[src/rtl/seg_pattern_capture.sv]
// Recovers digit values from an active-low, time-multiplexed 7-segment bus.
// Each slot debounces its own pattern and commits a decoded value once the pattern is stable.
module seg_pattern_capture #(
   parameter int NUM_DIGITS   = 4,
   parameter int STABLE_COUNT = 3
) (
   input  logic                    clk,
   input  logic                    rst,
   input  logic [6:0]              seg_in,
   input  logic [2:0]              digit_idx,
   input  logic                    seg_strobe,
   output logic [4*NUM_DIGITS-1:0] digits,
   output logic [NUM_DIGITS-1:0]   blank_mask,
   output logic [NUM_DIGITS-1:0]   err_mask,
   output logic                    update,
   output logic [2:0]              update_idx
);

   localparam int CW = (STABLE_COUNT < 2) ? 1 : $clog2(STABLE_COUNT + 1);
   localparam logic [CW-1:0] CNT_MAX  = CW'(STABLE_COUNT);
   localparam logic [CW-1:0] CNT_LAST = CW'(STABLE_COUNT - 1);
   localparam logic          ONE_SHOT = (STABLE_COUNT == 1);

   logic [3:0]            dec_value;
   logic                  dec_blank;
   logic                  dec_err;
   logic                  slot_hit;
   logic [NUM_DIGITS-1:0] commit;
   logic                  update_reg;
   logic [2:0]            update_idx_reg;

   // Exact-match decode of the raw bus; only the current strobe's slot ever uses it.
   always_comb begin
      dec_value = 4'hF;
      dec_blank = 1'b0;
      dec_err   = 1'b0;
      case (seg_in)
         7'b1000000: dec_value = 4'd0;
         7'b1111001: dec_value = 4'd1;
         7'b0100100: dec_value = 4'd2;
         7'b0110000: dec_value = 4'd3;
         7'b0011001: dec_value = 4'd4;
         7'b0010010: dec_value = 4'd5;
         7'b0000010: dec_value = 4'd6;
         7'b1111000: dec_value = 4'd7;
         7'b0000000: dec_value = 4'd8;
         7'b0010000: dec_value = 4'd9;
         7'b1111111: dec_blank = 1'b1;
         default:    dec_err   = 1'b1;
      endcase
   end

   assign slot_hit = seg_strobe && ({1'b0, digit_idx} < 4'(NUM_DIGITS));

   genvar gi;
   generate
      for (gi = 0; gi < NUM_DIGITS; gi++) begin : g_slot
         logic [6:0]    cand_reg;
         logic [CW-1:0] cnt_reg;
         logic [3:0]    value_reg;
         logic          blank_reg;
         logic          err_reg;
         logic          sel;
         logic          differs;

         assign sel     = slot_hit && (digit_idx == 3'(gi));
         assign differs = (seg_in != cand_reg);
         // A new pattern restarts the run; a repeat commits only on reaching the threshold.
         assign commit[gi] = sel && (differs ? ONE_SHOT : (cnt_reg == CNT_LAST));

         always_ff @(posedge clk) begin
            if (rst) begin
               cand_reg  <= 7'b1111111;
               cnt_reg   <= '0;
               value_reg <= 4'hF;
               blank_reg <= 1'b1;
               err_reg   <= 1'b0;
            end else begin
               if (sel) begin
                  if (differs) begin
                     cand_reg <= seg_in;
                     cnt_reg  <= CW'(1);
                  end else if (cnt_reg < CNT_MAX) begin
                     cnt_reg <= cnt_reg + CW'(1);
                  end
               end
               if (commit[gi]) begin
                  value_reg <= dec_value;
                  blank_reg <= dec_blank;
                  err_reg   <= dec_err;
               end
            end
         end

         assign digits[4*gi +: 4] = value_reg;
         assign blank_mask[gi]    = blank_reg;
         assign err_mask[gi]      = err_reg;
      end
   endgenerate

   always_ff @(posedge clk) begin
      if (rst) begin
         update_reg     <= 1'b0;
         update_idx_reg <= 3'd0;
      end else begin
         update_reg <= |commit;
         if (|commit) begin
            update_idx_reg <= digit_idx;
         end
      end
   end

   assign update     = update_reg;
   assign update_idx = update_idx_reg;

endmodule

[config.mk]
export PLATFORM = asap7
export DESIGN_NAME = seg_pattern_capture
export DESIGN_NICKNAME = d
export VERILOG_FILES = /design/src/rtl/seg_pattern_capture.sv
export SDC_FILE = /design/constraint.sdc
export NUM_CORES = 1
export LEC_CHECK = 0
export BUFFER_PORTS_ARGS = -buffer_cell BUFx2_ASAP7_75t_R
export CORE_MARGIN = 0.5
export CORE_UTILIZATION = 60
export CORNER = TC
export DETAILED_ROUTE_END_ITERATION = 6
export PLACE_DENSITY = 0.82
export SLEW_MARGIN = 20
export SYNTH_ARGS = -nofsm -noshare
export SYNTH_HDL_FRONTEND = slang
export SYNTH_SLANG_ARGS = --single-unit
[constraint.sdc]
# times in ps, capacitances in fF
create_clock -name clk -period 350 [get_ports clk]
set_input_delay 17.5 -clock clk [delete_from_list [all_inputs] [get_ports clk]]
set_output_delay 17.5 -clock clk [all_outputs]
set_load 3 [all_outputs]
==> Word level (Yosys, flattened, before mapping) <==
Cells that the tools add are included.
{ "word_totals": {"out_inout_bits": 28, "word_cells": 92, "ff_bits": 64, "input_bits": 13} }
{ "classes": {"n_addsub": 4, "n_mux": 15, "n_reduce_logical": 25, "eq_ne": 21, "order_cmp": 5} }
{ "op_table": {"columns": ["operator", "n"], "rows": [
  ["case mux 4 bit (10 select lines)", 1],
  ["equality test 7 bit, second input constant", 4],
  ["!= test 7 bit", 4],
  ["equality test 7 x 5 -> 1 bit, second input constant", 3],
  ["2-to-1 mux 2 bit", 8],
  ["AND reduction 2 bit", 8],
  ["equality test 7 x 6 -> 1 bit, second input constant", 2],
  ["OR reduction 11 bit", 1],
  ["logical AND 1 bit", 9],
  ["adder 2 x 1 -> 2 bit, second input constant", 4],
  ["equality test 2 bit, second input constant", 4],
  ["< comparator 2 bit, second input constant", 4],
  ["nonzero test 2 bit", 4],
  ["equality test 7 x 2 -> 1 bit, second input constant", 1],
  ["zero test 7 bit", 1],
  ["equality test 3 x 2 -> 1 bit, second input constant", 2],
  ["2-to-1 mux 1 bit", 6],
  ["OR reduction 4 bit", 1],
  ["equality test 3 x 1 -> 1 bit, second input constant", 1],
  ["zero test 3 bit", 1],
  ["< comparator 3 bit, second input constant", 1]
]} }

==> Logic depth before layout (Yosys ltp) <==
Gate-level depths: netlist of the first run.
{ "logic_depth": {"depth_word": 5, "ltp_mapped": 7, "depth_no_buf": 5} }

==> Worst setup path after synthesis of the first run <==
Ideal clock, no wire load.
{ "synth_timing": {"path_type": "register to register", "start": "register g_slot[3].cand_reg[0]", "end": "register update_idx_reg[0] (netlist: update_idx[0])", "t_required_ps": 343.2, "t_arrival_ps": 260.3, "synth_period_minus_slack_ps": 267.1, "path_slack_ps": 82.9, "n_path_buf": 0, "path_stages_with_launch": 6, "setup_ps": 6.8, "cell_sequence": "DFFHQNx1 -> XNOR2x2 -> OR4x1 -> OR4x2 -> AND4x2 -> OA211x2"} }
{ "synth_between": {"elab_chain_len": 4} }
{ "synth_lines": {"columns": ["element", "line_no", "text"], "rows": [
  ["from (decl)", "58", "logic [6:0] cand_reg;"],
  ["from (signal assigned)", "81", "cand_reg <= seg_in;"],
  ["!= test 7 bit", "67", "assign differs = (seg_in != cand_reg);"],
  ["2-to-1 mux 1 bit", "69", "assign commit[gi] = sel && (differs ? ONE_SHOT : (cnt_reg == CNT_LAST));"],
  ["logical AND 1 bit", "69", null],
  ["OR reduction 4 bit", "107", "if (|commit) begin"],
  ["to (signal assigned)", "108", "update_idx_reg <= digit_idx;"],
  ["to (decl)", "30", "logic [2:0] update_idx_reg;"]
]} }
No other way between the ends.
A chain may end at the register's enable or synchronous reset.

==> Final worst setup path of the first run <==
Same ends and word-level chain as after synthesis.

==> results.cfg, run 1 <==
[yosys]
synth_flop_cell = DFFHQNx1
yosys.area.top_type_share = 0.326
syn_nets = 462
synth_seq_cells = 64
synthArstFlopShare = 0
synth-seq-area-share = 0.326
synth_cell_type_count = 35
yosysTopAreaCell = DFFHQNx1
synth_area_leaders = DFFHQNx1 33%, NAND2x1 11%, XNOR2x2 6.7%
synth.yosys.warnings = 1
synth_area_um2 = 57.2
postSynthAreaPerCell_um2 = 0.127
synth_cells = 449

[critical_path]
r2r_cells = 5
rr_startpoint = g_slot[3].cand_reg[0]
crit_required_ps = 408
crit_type = reg -> reg
max_stage_delay_ps = 69
reg2reg_slack_ps = 60
critical_path.cell_chain = XNOR2x2 > OR4x1 > OR4x2 > AND4x2 > OA211x2
worstPathArrival_ps = 348
cp_max_fo = 7
cp-start-kind = flop
slowest_stage = DFFHQNx1
end_kind = flop
r2r_end = update_idx[0]

[cells_and_area]
fin_cells = 557
largest_register_ff_count = 28
fillCellCount = 507
layout-drive-gt1-share = 0.355
syn_to_final_growth_pct = 7.27
seqCellArea_um2 = 18.7
multi_input_area_um2 = 32.7
diodes = 0
nets = 493

[timing]
min_period_ps = 290
finalCritPeriodShare = 0.828
rsz0062_at_grt = false
slew_viol_final = 0
max_freq_ghz = 3.45
fin_ws_ps = 60.1
final-hold-violation-count = 0
setup_viol = 0
worst_pin_slew_ps = 168
slew_headroom = 0.474
fin_tns_setup_ps = 0
clock_skew_ps = 5.44

[grt]
grt_pass1_wl_um = 1740
grt-ovfl-total = 0
grt_usage = 0.121
grt_pass1_vias = 3703
grt_max_degree = 37

[route]
dr.pass1.iters = 4
post_drt_wl_per_cell_um = 1.95
drt_iter0_markers = 119
vias_per_cell = 7.17
postRouteAntennaNets = 0
drt-total-wl_um = 1090
drc = 0
vias = 3993

[power]
p_leak_nw = 55.9
p_per_area_mw_per_mm2 = 6640
ir_worst_vdd_v = 0.00253

[placed_design]
io_buffers = 40
gp_congestion = 0.535
dpl.hpwl_um = 807
place_inst = 539
post-place-ws_ps = 55.2

[floorplanning]
start_util = 0.605
ioPinCount = 41
dieArea_um2 = 116
fp.dieH_um = 10.8
rows = 36
core_area_um2 = 94.5
die_x_um = 10.8

[hold_path]
hp-class = in -> reg
hp-start = rst
hold_path_end = g_slot[2].value_reg[3]
whs_path_depth = 3

[clock_network]
clk_pin_slew_ps = 34
post-cts-setup-buffers = 0
cts_max_level = 3
root_buffer = BUFx2
cts_tree = done
cts.sinks = 64
clock_latency_ps = 63
cts_buffer_depth = 2
cts_buffers = 9

[outcome]
outcome = finished clean

[run]
cap_violations = 0
[synth_stat cells (all sizes together) (3+ instances only)]
master / instances
NAND2: 71
DFFHQN: 64
INV: 53
AO21: 36
BUF: 35
XNOR2: 29
OR3: 25
OR4: 17
XOR2: 17
AND2: 14
AND4: 10
OA21: 10
OR2: 10
AND3: 9
OR5: 9
AND5: 8
OA211: 8
NOR3: 6
AO31: 5
OA22: 4
AOI21: 3
NOR2: 3
[where the power goes]
group,internal (mW),switching (mW)
logic,0.0252,0.0312
registers,0.218,0.00282
clock network,0.0533,0.0772
total,0.296,0.111
[layer usage]
| layer | track usage | vias to the layer above | wire, um |
|---|---|---|---|
| M7 | 0 | - | 0 |
| M6 | 0 | 0 | 0 |
| M5 | 0.0223 | 0 | 13 |
| M4 | 0.0345 | 23 | 128 |
| M3 | 0.256 | 275 | 555 |
| M2 | 0.276 | 2144 | 391 |
| M1 | - | 1551 | - |
[kinds of logic (layout without fill, tap and decap cells)]
group,after synthesis,in the layout,share of synthesized area
simple gates,182,182,0.306
buf+inv,88,124,0.102
compound gates,69,69,0.136
flops,64,64,0.326
xor+xnor,46,46,0.130
[worst max-delay path by stage]
stage                               start             to  slack, ps  depth (start not counted)
floorplan           g_slot[3].cand_reg[0]  update_idx[0]         83                          5
detailed placement              seg_in[0]  update_idx[0]         55                          6
global placement                seg_in[0]  update_idx[0]         57                          6
global route        g_slot[2].cand_reg[2]  update_idx[0]         55                          5
finish              g_slot[3].cand_reg[0]  update_idx[0]         60                          5
CTS                 g_slot[1].cand_reg[3]  update_idx[0]         63                          5
[timing repair]
action,in CTS,in global routing
hold buffers,2,0
resized for setup,0,0
endpoints found under the hold margin,7,0
[layout make-up]
type	count	share of cell area
inverters	53	0.0383
clock buffers	14	0.0195
repair buffers	55	0.0684
well taps	72	0.0342
clock inverters	2	0.00238
flip-flops and latches	64	0.304
multi-input cells	297	0.533
[metrics by stage]
step | total power, mW | area, um^2 | hold slack [ps] | utilization
after CTS | 0.408 | 61.4 | 7.27 | 0.649
after detailed placement | 0.285 | 59.9 | 56.7 | 0.634
after global placement | 0.285 | 59.9 | 55.0 | 0.634
final | 0.407 | 61.4 | 9.25 | 0.649
after global routing | 0.417 | 61.4 | 4.21 | 0.649
after floorplan | 0.281 | 57.2 | 36.9 | -
[cells in the final DEF, fill, tap and decap left out, types with 2 or more instances in the layout]
master    netlist  final
NAND2x1        71     71
DFFHQNx1       64     64
BUFx2          23     54
INVx1          51     51
AO21x1         36     36
OR3x1          25     25
XNOR2x2        24     24
XOR2x2         17     17
OR4x1          14     14
AND2x2         14     14
BUFx3           2     13
OR2x2          10     10
OA21x2         10     10
AND4x1          9      9
OR5x1           9      9
OA211x2         8      8
AND3x1          8      8
AND5x1          7      7
NOR3x1          6      6
XNOR2x1         5      5
AO31x2          5      5
OA22x2          4      4
OR4x2           3      3
AOI21x1         3      3
NOR2x1          3      3
INVx2           2      2
INVx3           0      2
[critical path, delay by kind of cell, from the launching register on]
family           cells  cell delay, ps
AO/OA/AOI/OAI        1              33
flip-flops           1              69
XOR/XNOR             1              40
AND/OR/NAND/NOR      3             142
(Power assumes the default switching activity.)
==> run 2: changes to the inputs <==
--- a/config.mk
+++ b/config.mk
@@ -5,6 +5,7 @@
 export SDC_FILE = /design/constraint.sdc
 export NUM_CORES = 1
 export LEC_CHECK = 0
+export ABC_AREA = 1
 export BUFFER_PORTS_ARGS = -buffer_cell BUFx2_ASAP7_75t_R
 export CORE_MARGIN = 0.5
 export CORE_UTILIZATION = 60
==> constraint.sdc (replaced) <==
# times in ps, capacitances in fF
create_clock -name clk -period 300 [get_ports clk]
set_input_delay 15 -clock clk [delete_from_list [all_inputs] [get_ports clk]]
set_output_delay 15 -clock clk [all_outputs]
set_load 3 [all_outputs]
==> results.cfg, run 2 <==
[placed_design]
place_inst = 500
dpl.hpwl_um = 688
io_buffers = 40
gp_congestion = 0.545

[critical_path]
cp_max_fo = 6
crit_type = reg -> reg
crit_required_ps = 353
critical_path.cell_chain = XNOR2x2 > NOR2x2 > NAND2x2 > NOR2x2 > NAND2x2 > NAND2x1 > OAI21x1 > AOI21x1 > BUFx2
r2r_cells = 9
cp-start-kind = flop
reg2reg_slack_ps = 31
end_kind = flop
slowest_stage = DFFHQNx1
worstPathArrival_ps = 322
r2r_end = update_idx[0]
rr_startpoint = g_slot[0].cand_reg[2]
max_stage_delay_ps = 66

[floorplanning]
rows = 35
die_x_um = 10.6
start_util = 0.612
fp.dieH_um = 10.6
dieArea_um2 = 112
ioPinCount = 41
core_area_um2 = 90.3

[cells_and_area]
syn_to_final_growth_pct = 9.10
layout-drive-gt1-share = 0.382
fin_cells = 520
mostFrequentLayoutCells = 64 x DFFHQNx1, 54 x INVx1, 54 x BUFx2
nets = 458
final_common_cell = DFFHQNx1
largest_register_ff_count = 28
diodes = 0

[yosys]
synth_seq_cells = 64
synth_cell_type_count = 35
synth.most_common_cell = DFFHQNx1
synth_area_um2 = 55.3
synth_area_leaders = DFFHQNx1 34%, OAI21x1 11%, OA21x2 6.6%
synth_commonest_cells = 64 x DFFHQNx1, 54 x INVx1, 51 x OAI21x1
synth-seq-area-share = 0.338
postSynthAreaPerCell_um2 = 0.135
synthArstFlopShare = 0
synth.yosys.warnings = 1
yosysTopAreaCell = DFFHQNx1
yosys.area.top_type_share = 0.338
syn_nets = 422
synth_flop_cell = DFFHQNx1
synth_cells = 409

[outcome]
outcome = finished clean

[route]
vias = 3458
dr.pass1.iters = 3
drt_iter0_markers = 46
wl_m4_um = 75
postRouteAntennaNets = 0
wl_m2_um = 345
drc = 0
wl_m3_um = 457
vias_per_cell = 6.65
post_drt_wl_per_cell_um = 1.72
drt-total-wl_um = 895

[timing]
final-hold-violation-count = 0
worst_pin_slew_ps = 93.9
fin_tns_setup_ps = 0
finalCritPeriodShare = 0.896
max_freq_ghz = 3.72
min_period_ps = 269
clock_skew_ps = 6.60
slew_viol_final = 0
setup_viol = 0
rsz0062_at_grt = false
slew_headroom = 0.707

[clock_network]
cts_tree = done
root_buffer = BUFx2
clk_pin_slew_ps = 36
cts_buffer_depth = 2
cts.sinks = 64
cts_max_level = 3
post-cts-setup-buffers = 0
cts_buffers = 9
clock_latency_ps = 64

[power]
p_per_area_mw_per_mm2 = 8870
ir_worst_vdd_v = 0.00402
power_mw = 0.535
seq_power_share = 0.486
p_sw_frac = 0.270
p_leak_nw = 52.9
p_comb_frac = 0.141
p_switching_mw = 0.144
clkPwrFrac = 0.373
intPower_mw = 0.390

[grt]
grt_pass1_vias = 3258
grt_usage = 0.106
grt-ovfl-total = 0
grt_max_degree = 49
grt_pass1_wl_um = 1510

[hold_path]
hp-class = in -> reg
hold_path_end = g_slot[1].cand_reg[3]
whs_path_depth = 4
hp-start = seg_in[3]

[run]
cap_violations = 0
==> run 2: changes by cell type after synthesis, sizes merged, moves of 15 or more <==
cell and delta:
OAI21 +51, OR3 -20, XNOR2 -15, OA21 +26, OR4 -17, NAND2 -48
NOR2 +33, AO21 -23
==> run 2: worst max path at each step <==
stage,start,cells after the start,to
finish,g_slot[0].cand_reg[2],9,update_idx[0]
floorplan,g_slot[3].cand_reg[3],8,g_slot[3].cand_reg[2]
global route,g_slot[0].cand_reg[2],9,update_idx[0]
global placement,seg_in[3],9,g_slot[2].cand_reg[4]
CTS,g_slot[0].cand_reg[2],9,update_idx[0]
detailed placement,seg_in[3],9,g_slot[2].cand_reg[6]
==> run 2: final cells by class <==
class / count / area (um^2)
Multi-Input combinational cell: 256 / 30.9
Fill cell: 488 / 30.0
Sequential cell: 64 / 18.7
Timing Repair Buffer: 49 / 3.70
Inverter: 65 / 3.18
Tap cell: 70 / 2.04
Clock buffer: 14 / 1.69
Clock inverter: 2 / 0.175
==> run 2: through the flow <==
step                hold WS [ps]  area, um^2  setup slack, ps   util
detailed placement          52.2        58.2             41.3  0.644
finish                      9.42        60.3             31.1  0.668
global placement            51.9        58.2             42.2  0.644
CTS                         6.97        60.3             31.9  0.668
floorplan                   44.1        55.3             58.3      -
global route                4.79        60.3             24.4  0.668
==> run 2: kinds of logic (layout without fill, tap and decap cells) <==
logic type | Yosys count | after routing | synth area share
xor gates and xnor gates | 30 | 30 | 0.0883
DFF | 64 | 64 | 0.338
and+or+nand+nor | 107 | 107 | 0.228
buffers and inverters | 89 | 130 | 0.104
AOI/OAI and AO/OA | 119 | 119 | 0.242
==> run 2: worst max-delay path, delay by kind of cell (launching register included) <==
kind | cells | cell delay, ps
flip-flops | 1 | 66
AND/OR/NAND/NOR | 5 | 99
buffers and inverters | 1 | 20
XOR/XNOR | 1 | 43
AO/OA/AOI/OAI | 2 | 28
==> run 2: metal layers <==
| metal | up-vias | GRT usage | share of wire |
|---|---|---|---|
| M5 | 0 | 0.0203 | 0.018 |
| M3 | 152 | 0.223 | 0.51 |
| M6 | 0 | 0 | 0 |
| M2 | 1897 | 0.237 | 0.39 |
| M1 | 1384 | - | - |
| M7 | - | 0 | 0 |
| M4 | 25 | 0.0324 | 0.084 |
==> run 2: repair_timing <==
action,CTS,global route
resized for setup,0,0
endpoints found under the hold margin,4,0
hold buffers,4,0
==> run 2: power by group through the flow <==
stage               Combinational [mW]  Sequential, mW  Clock, mW
floorplan                       0.0706           0.271          0
global placement                0.0741           0.271          0
detailed placement              0.0747           0.271          0
CTS                             0.0755           0.260      0.201
global route                    0.0786           0.260      0.208
finish                          0.0752           0.260      0.200
==> run 3: changes to the inputs <==
--- a/config.mk
+++ b/config.mk
@@ -7,11 +7,13 @@
 export LEC_CHECK = 0
 export ABC_AREA = 1
 export BUFFER_PORTS_ARGS = -buffer_cell BUFx2_ASAP7_75t_R
+export CELL_PAD_IN_SITES_DETAIL_PLACEMENT = 0
+export CELL_PAD_IN_SITES_GLOBAL_PLACEMENT = 2
 export CORE_MARGIN = 0.5
-export CORE_UTILIZATION = 60
+export CORE_UTILIZATION = 40
 export CORNER = TC
 export DETAILED_ROUTE_END_ITERATION = 6
-export PLACE_DENSITY = 0.82
+export PLACE_DENSITY_LB_ADDON = 0.1
 export SLEW_MARGIN = 20
 export SYNTH_ARGS = -nofsm -noshare
 export SYNTH_HDL_FRONTEND = slang
==> results.cfg, run 3 (synthesis results as in run 2) <==
[placed_design]
post-place-ws_ps = 33.3
dpl.hpwl_um = 782
gp_congestion = 0.514
placed_area_um2 = 58.9
io_buffers = 40

[power]
p_per_area_mw_per_mm2 = 8650
ir_worst_vdd_v = 0.00253
p_leak_nw = 53.0

[hold_path]
hold_path_end = g_slot[1].cand_reg[3]
whs_path_depth = 4
hp-start = seg_in[3]
hp-class = in -> reg

[route]
drt-total-wl_um = 1040
drc = 0
post_drt_wl_per_cell_um = 1.93
vias_per_cell = 6.25
postRouteAntennaNets = 0
vias = 3361
drt_iter0_markers = 47
dr.pass1.iters = 3

[timing]
worst_pin_slew_ps = 133
final-hold-violation-count = 0
max_freq_ghz = 3.74
finalCritPeriodShare = 0.892
min_period_ps = 268
fin_ws_ps = 32.4
rsz0062_at_grt = false
fin_tns_setup_ps = 0
clock_skew_ps = 4.01
slew_viol_final = 0
setup_viol = 0
slew_headroom = 0.584

[floorplanning]
core_area_um2 = 135
die_x_um = 12.8
start_util = 0.408
dieArea_um2 = 163
fp.dieH_um = 12.8
rows = 43
ioPinCount = 41

[cells_and_area]
final_common_cell = DFFHQNx1
nets = 460
final_cell_area_um2 = 60.9
fillCellCount = 738
fin_util = 0.449
diodes = 0
largest_register_ff_count = 28
mostFrequentLayoutCells = 64 x DFFHQNx1, 53 x INVx1, 51 x OAI21x1
layout-drive-gt1-share = 0.387
syn_to_final_growth_pct = 10.1

[grt]
grt_max_degree = 30
grt_pass1_wl_um = 1670
grt_usage = 0.0845
grt_busiest_layer = M2
use_m4 = 0.0198
grt_use_m3 = 0.164
grt_pass1_vias = 3202
grt-ovfl-total = 0
m2_usage = 0.201

[critical_path]
crit_required_ps = 354
reg2reg_slack_ps = 32
rr_startpoint = g_slot[3].cnt_reg[0]
r2r_end = update_idx[0]
crit_type = reg -> reg
worstPathArrival_ps = 322
r2r_cells = 8
cp_max_fo = 7
end_kind = flop
cp-start-kind = flop

[clock_network]
cts.sinks = 64
clk_pin_slew_ps = 23
cts_max_level = 3
cts_buffers = 9
cts_tree = done
root_buffer = BUFx4
cts_buffer_depth = 2
clock_latency_ps = 63

[run]
cap_violations = 0

[outcome]
outcome = finished clean
-- run 3: metrics by stage --
step,total power [mW],hold slack [ps],cells
3_3_place_gp,0.347,52.8,519
2_1_floorplan,0.341,44.1,409
3_5_place_dp,0.348,53.2,519
4_1_cts,0.529,0.389,536
5_1_grt,0.543,13.1,538
6_report,0.526,15.2,538
-- run 3: worst max-delay path, cell delays in order, from the launching register on --
cell and delay [ps]:
DFFHQNx1 66, INVx1 19, NOR2x1 18, AND4x1 37
NAND3x1 33, NAND2x1 36, OAI21x1 15, AOI21x1 13
BUFx2 21
-- run 3: worst max path at each step --
stage	end	startpoint	slack [ps]
floorplan	g_slot[3].cand_reg[2]	g_slot[3].cand_reg[3]	58
global placement	g_slot[0].value_reg[3]	seg_in[3]	35
detailed placement	g_slot[2].value_reg[3]	seg_in[3]	33
CTS	g_slot[2].cand_reg[1]	g_slot[2].cand_reg[3]	44
global route	update_idx[0]	g_slot[3].cand_reg[5]	19
finish	update_idx[0]	g_slot[3].cnt_reg[0]	32
-- run 3: power breakdown --
part	internal, mW	switching [mW]
registers	0.257	0.00407
logic	0.0310	0.0449
clock network	0.0964	0.0930
-- run 3: repair_timing --
action,CTS,global route
hold buffers,1,2
resized for setup,0,0
endpoints found under the hold margin,1,1
setup buffers,0,0
-- run 3: layer usage --
metal  up-vias  routed length (um)
M7           -                   0
M6           0                   0
M5           0                  24
M4          28                  47
M3          89                 504
M2        1858                 463
M1        1386                   -
-- run 3: cell type report --
class | count | area, um^2 | share of cell area
clock buffers | 15 | 1.66 | 0.0273
clock inverters | 1 | 0.0729 | 0.00120
inverters | 65 | 3.19 | 0.0525
multi-input cells | 256 | 30.9 | 0.507
flip-flops and latches | 64 | 18.7 | 0.307
well taps | 86 | 2.51 | 0.0412
repair buffers | 51 | 3.89 | 0.0640
